==> src/rtl/arf_rat_pkg.sv <==
// Shared definitions for the architectural register file and register alias
// table: sizes, register/tag/data types and the RAT entry layout.
package arf_rat_pkg;

    localparam int N_ARF_REGS     = 32;
    localparam int ARF_ID_WIDTH   = 5;
    localparam int REG_DATA_WIDTH = 32;
    localparam int ROB_ID_WIDTH   = 4;

    typedef logic [ARF_ID_WIDTH-1:0]   arf_id_t;
    typedef logic [ROB_ID_WIDTH-1:0]   rob_id_t;
    typedef logic [REG_DATA_WIDTH-1:0] reg_data_t;

    // One alias-table entry: valid=1 means the register's newest value is
    // still in flight and will be produced by ROB entry rob_id.
    typedef struct packed {
        logic    valid;
        rob_id_t rob_id;
    } rat_entry_t;

    localparam int RAT_ENTRY_WIDTH = $bits(rat_entry_t);

endpackage

==> src/rtl/arf_regfile.sv <==
// Architectural register file.
//   clk, rst_aH       : clock, asynchronous active-high reset (clears all regs)
//   we, waddr, wdata  : single write port (retire commit); writes to x0 ignored
//   raddr1 -> rdata1  : combinational read port 1, x0 reads as zero
//   raddr2 -> rdata2  : combinational read port 2, x0 reads as zero
// Reads return pre-edge contents; there is no write-to-read bypass.
module arf_regfile
    import arf_rat_pkg::*;
(
    input  logic      clk,
    input  logic      rst_aH,
    input  logic      we,
    input  arf_id_t   waddr,
    input  reg_data_t wdata,
    input  arf_id_t   raddr1,
    output reg_data_t rdata1,
    input  arf_id_t   raddr2,
    output reg_data_t rdata2
);

    reg_data_t regs [N_ARF_REGS];

    always_ff @(posedge clk or posedge rst_aH) begin
        if (rst_aH) begin
            for (int i = 0; i < N_ARF_REGS; i++) begin
                regs[i] <= '0;
            end
        end else if (we && (waddr != '0)) begin
            regs[waddr] <= wdata;
        end
    end

    // x0 is forced to zero on the read side as well, so it stays zero even
    // if the storage location were ever disturbed.
    assign rdata1 = (raddr1 == '0) ? '0 : regs[raddr1];
    assign rdata2 = (raddr2 == '0) ? '0 : regs[raddr2];

endmodule

==> src/rtl/arf_rat.sv <==
// Architectural register file plus register alias table.
//   clk, rst_aH                      : clock, asynchronous active-high reset
//   dispatch_valid, dispatch_ready   : dispatch fires on valid & ready
//   dispatch_dst_valid/_arf_id       : destination written by the dispatching op
//   dispatch_rob_id                  : ROB tag allocated to that op
//   srcN_arf_id                      : source register lookups (N = 1, 2)
//   srcN_renamed/_rob_id/_arf_data   : in-flight tag or committed value
//   retire, retire_rob_id/_arf_id/_reg_data : ROB commit of a register write
//   flush                            : redirect flush, drops every mapping
// Handshake: a dispatch is consumed on the rising edge where dispatch_valid and
// dispatch_ready are both high; this block never back-pressures, so it has no
// ready output of its own (the ROB drives dispatch_ready). retire is a
// one-cycle strobe with no handshake.
// Source lookups are combinational from pre-edge state: a same-cycle dispatch
// or retire is not visible until the next cycle.
module arf_rat
    import arf_rat_pkg::*;
(
    input  logic      clk,
    input  logic      rst_aH,
    input  logic      dispatch_valid,
    input  logic      dispatch_ready,
    input  logic      dispatch_dst_valid,
    input  arf_id_t   dispatch_dst_arf_id,
    input  rob_id_t   dispatch_rob_id,
    input  arf_id_t   src1_arf_id,
    output logic      src1_renamed,
    output rob_id_t   src1_rob_id,
    output reg_data_t src1_arf_data,
    input  arf_id_t   src2_arf_id,
    output logic      src2_renamed,
    output rob_id_t   src2_rob_id,
    output reg_data_t src2_arf_data,
    input  logic      retire,
    input  rob_id_t   retire_rob_id,
    input  arf_id_t   retire_arf_id,
    input  reg_data_t retire_reg_data,
    input  logic      flush
);

    rat_entry_t rat [N_ARF_REGS];

    logic dispatch_fire;
    logic retire_clear;

    assign dispatch_fire = dispatch_valid && dispatch_ready && dispatch_dst_valid
                           && (dispatch_dst_arf_id != '0) && !flush;

    // Only the producer that still owns the mapping may clear it; if a
    // younger op has since been renamed onto the register, keep its tag.
    assign retire_clear = retire && (retire_arf_id != '0)
                          && rat[retire_arf_id].valid
                          && (rat[retire_arf_id].rob_id == retire_rob_id);

    always_ff @(posedge clk or posedge rst_aH) begin
        if (rst_aH) begin
            for (int i = 0; i < N_ARF_REGS; i++) begin
                rat[i] <= '0;
            end
        end else if (flush) begin
            for (int i = 0; i < N_ARF_REGS; i++) begin
                rat[i].valid <= 1'b0;
            end
        end else begin
            if (retire_clear) begin
                rat[retire_arf_id].valid <= 1'b0;
            end
            // Placed after the retire clear so a same-register dispatch wins.
            if (dispatch_fire) begin
                rat[dispatch_dst_arf_id] <= '{valid: 1'b1, rob_id: dispatch_rob_id};
            end
        end
    end

    // The ARF write happens on every retire, flush or not.
    arf_regfile u_regfile (
        .clk    (clk),
        .rst_aH (rst_aH),
        .we     (retire),
        .waddr  (retire_arf_id),
        .wdata  (retire_reg_data),
        .raddr1 (src1_arf_id),
        .rdata1 (src1_arf_data),
        .raddr2 (src2_arf_id),
        .rdata2 (src2_arf_data)
    );

    assign src1_renamed = (src1_arf_id != '0) && rat[src1_arf_id].valid;
    assign src1_rob_id  = rat[src1_arf_id].rob_id;
    assign src2_renamed = (src2_arf_id != '0) && rat[src2_arf_id].valid;
    assign src2_rob_id  = rat[src2_arf_id].rob_id;

endmodule

==> config.mk <==
export PLATFORM = ihp-sg13g2
export DESIGN_NAME = arf_rat
export DESIGN_NICKNAME = d
export VERILOG_FILES = /design/src/rtl/arf_rat_pkg.sv /design/src/rtl/arf_regfile.sv /design/src/rtl/arf_rat.sv
export SDC_FILE = /design/constraint.sdc
export NUM_CORES = 2
export LEC_CHECK = 0
export ABC_AREA = 1
export BUFFER_PORTS_ARGS = -buffer_cell sg13g2_buf_4
export CAP_MARGIN = 20
export CORE_ASPECT_RATIO = 1.1
export CORE_MARGIN = 18
export CORE_UTILIZATION = 60
export DETAILED_ROUTE_END_ITERATION = 12
export GPL_ROUTABILITY_DRIVEN = 0
export PLACE_DENSITY_LB_ADDON = 0.2
export SYNTH_ARGS = -nofsm -noshare
export SYNTH_HDL_FRONTEND = slang
export SYNTH_SLANG_ARGS = --single-unit
==> constraint.sdc <==
create_clock -name clk -period 43.9 [get_ports clk]
set_input_delay 6.585 -clock clk [delete_from_list [all_inputs] [get_ports clk]]
set_output_delay 6.585 -clock clk [all_outputs]
set_load 0.1 [all_outputs]
==> run_results.csv <==
group,metric,value,unit
timing,fin_setup_tns,0,ps
placement,placed_cell_area,124000,um2
route,wl_metal3,157000,um
timing,timing.final.crit_period,16050,ps
critical_path,worstSetupEndpointType,"primary output",
route,dr.max_layer_used,"Metal5",
clock_tree,cts_htree_levels,5,
synthesis,syn_inst,8576,
layout,instances_no_fill,9348,
floorplan,initial_core_util,0.604,
placement,place_inst,9137,
synthesis,synth_nets,8643,
pwr,powerDensity,23.7,nW/um2
global_route,grt_pass1_wl,513000,um
critical_path,path_class,"in -> out",
placement,dpl.hpwl,274000,um
timing,fmax,62.3,MHz
critical_path,crit_top_cell,"buf_1",
critical_path,crit_path_max_fanout,8,
floorplan,fp.coreArea,200000,um2
critical_path,cpMaxStageDelayCell,"buf_1",
clock_tree,cts.sinks,1148,
critical_path,cp-start-kind,"input pin",
timing,drv_fanout,1,
timing,rsz0062_at_grt,"false",
synthesis,ys_seq_elements,1148,
clock_tree,clk_path_buf_depth,4,
clock_tree,insertion_delay,430,ps
critical_path,cpLargestDelayFamily,"buffers and inverters",
outcome,violations,"fanout limit",
clock_tree,postCtsSetupBuffers,0,
route,drtAntennaViolNets,0,
route,wl,356000,um
synthesis,synth_top_cell_area_share,0.464,
route,wl_metal2,150000,um
clock_tree,cts_buffers,193,
timing,drv_slew,0,
floorplan,rows,124,
clock_tree,path_clk_slew,20,ps
outcome,outcome,"finished with violations",
synthesis,synth_area_leaders,"dfrbpq_1 46%, o21ai_1 15%, nand2_1 9.0%",
critical_path,worstSetupStartpoint,"src2_arf_id[1]",
worst_hold_path,holdCritStartpoint,"u_regfile.regs[227]",
synthesis,yosys_warnings,1,
route,vias_per_cell,7.58,
critical_path,worst-path-buf-inv,10,
floorplan,die_area,236000,um2
critical_path,reg2reg_from,"rat[22]",
synthesis,ys.flop_type,"dfrbpq_1",
synthesis,syn_area,121000,um2
global_route,grt_pass1_vias,64200,
layout,fin_area,133000,um2
layout,final_common_cell,"o21ai_1",
layout,n_fill_cell,10100,
clock_tree,ctsHoldBuffers,0,
layout,area_growth,10.0,%
layout,drive_gt1_frac,0.0527,
floorplan,io-pin-count,141,
critical_path,crit_arrival,9470,ps
pwr,ir_drop,580,uV
route,dr_wl_metal4,47800,um
global_route,grt_use_total,0.188,
layout,nets,9399,
route,vias,70900,
placement,port_buffers,140,
clock_tree,cts_tree,"done",
global_route,grt_max_degree,17,
pwr,p_leak,5000,nW
timing,tightest_slew,972,ps
global_route,grt_overflow_total,0,
critical_path,max_stage_delay,300,ps
global_route,grt_antenna_before_repair,0,
synthesis,synth_top_area_cell,"dfrbpq_1",
layout,diodes,0,
route,drc_errors,0,
layout,layout_common_cells,"1966 x o21ai_1, 1502 x nand2_1, 1342 x buf_1",
worst_hold_path,min_path_type,"reg -> reg",
synthesis,yosysUniqueCellTypes,34,
clock_tree,post_cts_resized,0,
timing,timing.slew.headroom,0.612,
floorplan,fp.dieW,464,um
timing,finalCritPeriodShare,0.366,
timing,clock_skew,12.5,ps
timing,setup-violations-final,0,
floorplan,die_height,507,um
critical_path,required,37310,ps
critical_path,critical_path.cell_chain,"buf_4, buf_1, buf_1, buf_1, buf_1, buf_1, buf_1, buf_1, buf_1, nand2_1, o21ai_1, a22oi_1, nand2_1, a22oi_1, o21ai_1, buf_4",
synthesis,seq_area_frac_synth,0.464,
route,drt_pass1_iterations,5,
floorplan,n_tap_cell,0,
timing,hold_viol,0,
clock_tree,root_buffer,"buf_16",
synthesis,syn_area_per_cell,14.1,um2
route,wl_per_cell,38.1,um
route,drt_iter0_markers,7793,
run,cap_violations,0,
## through the flow
stage	hold slack (ps)	setup slack, ps	total power [W]	util
after floorplan	267	17900	0.00208	-
after global placement	277	28040	0.00209	0.617
after detailed placement	281	28000	0.00210	0.617
after CTS	289	27970	0.00313	0.665
after global routing	297	27770	0.00323	0.665
final	288	27850	0.00316	0.665
## cell usage after synthesis (21+ instances only)
| library cell | count |
|---|---|
| a21o_1 | 23 |
| a21oi_1 | 956 |
| a21oi_2 | 32 |
| a221oi_1 | 71 |
| a22oi_1 | 322 |
| buf_1 | 445 |
| buf_2 | 295 |
| buf_4 | 147 |
| dfrbpq_1 | 1148 |
| inv_1 | 572 |
| mux2_1 | 25 |
| nand2_1 | 1502 |
| nand2_2 | 51 |
| nand2b_1 | 171 |
| nand3_1 | 388 |
| nand3b_1 | 21 |
| nor2_1 | 198 |
| nor2_2 | 43 |
| nor2b_1 | 25 |
| nor3_1 | 67 |
| nor4_1 | 31 |
| o21ai_1 | 1966 |
## kinds of logic after synthesis
family	share of synthesized area
and+or+nand+nor	0.167
buffers and inverters	0.102
DFF	0.464
AOI/OAI and AO/OA	0.262
muxes	0.00375
## where the power goes
| group | switching (W) | internal [W] | total (W) |
|---|---|---|---|
| combinational | 0.000254 | 0.000126 | 0.000381 |
| clock | 0.000345 | 0.000694 | 0.00104 |
| sequential | 0.0000885 | 0.00164 | 0.00173 |
## metal layers
layer	global-route usage	vias to the layer above
Metal1	-	31600
Metal2	0.438	33600
Metal3	0.297	5467
Metal4	0.0337	197
Metal5	0.000630	-
## final timing paths
check,slack (ps),to,depth (start not counted)
max,27850,src2_arf_data[2],16
min,290,u_regfile.regs[227],2
max reg2reg,41870,rat[99],16
min reg2reg,290,u_regfile.regs[227],2
max in group asynchronous,34400,u_regfile.regs[953],14
min in group asynchronous,6550,u_regfile.regs[227],2
## sequential cells by signal (all words and copies together), names as in the netlist
register and cells:
rat 156, u_regfile.regs 992
## layout make-up
type                            instances  area (um2)  area share
Sequential cell                      1148       56200       0.422
Timing Repair Buffer                 1482       11800      0.0884
Inverter                              584        3240      0.0243
Clock buffer                          210        9500      0.0713
Multi-Input combinational cell       5923       52500       0.394
Clock inverter                          1        5.44   0.0000409
## worst min-delay path, cell delays in order (launching register included)
cell	delay (ps)
dfrbpq_1	170
nand2_1	40
o21ai_1	40
Power figures use the tool's default switching activity.
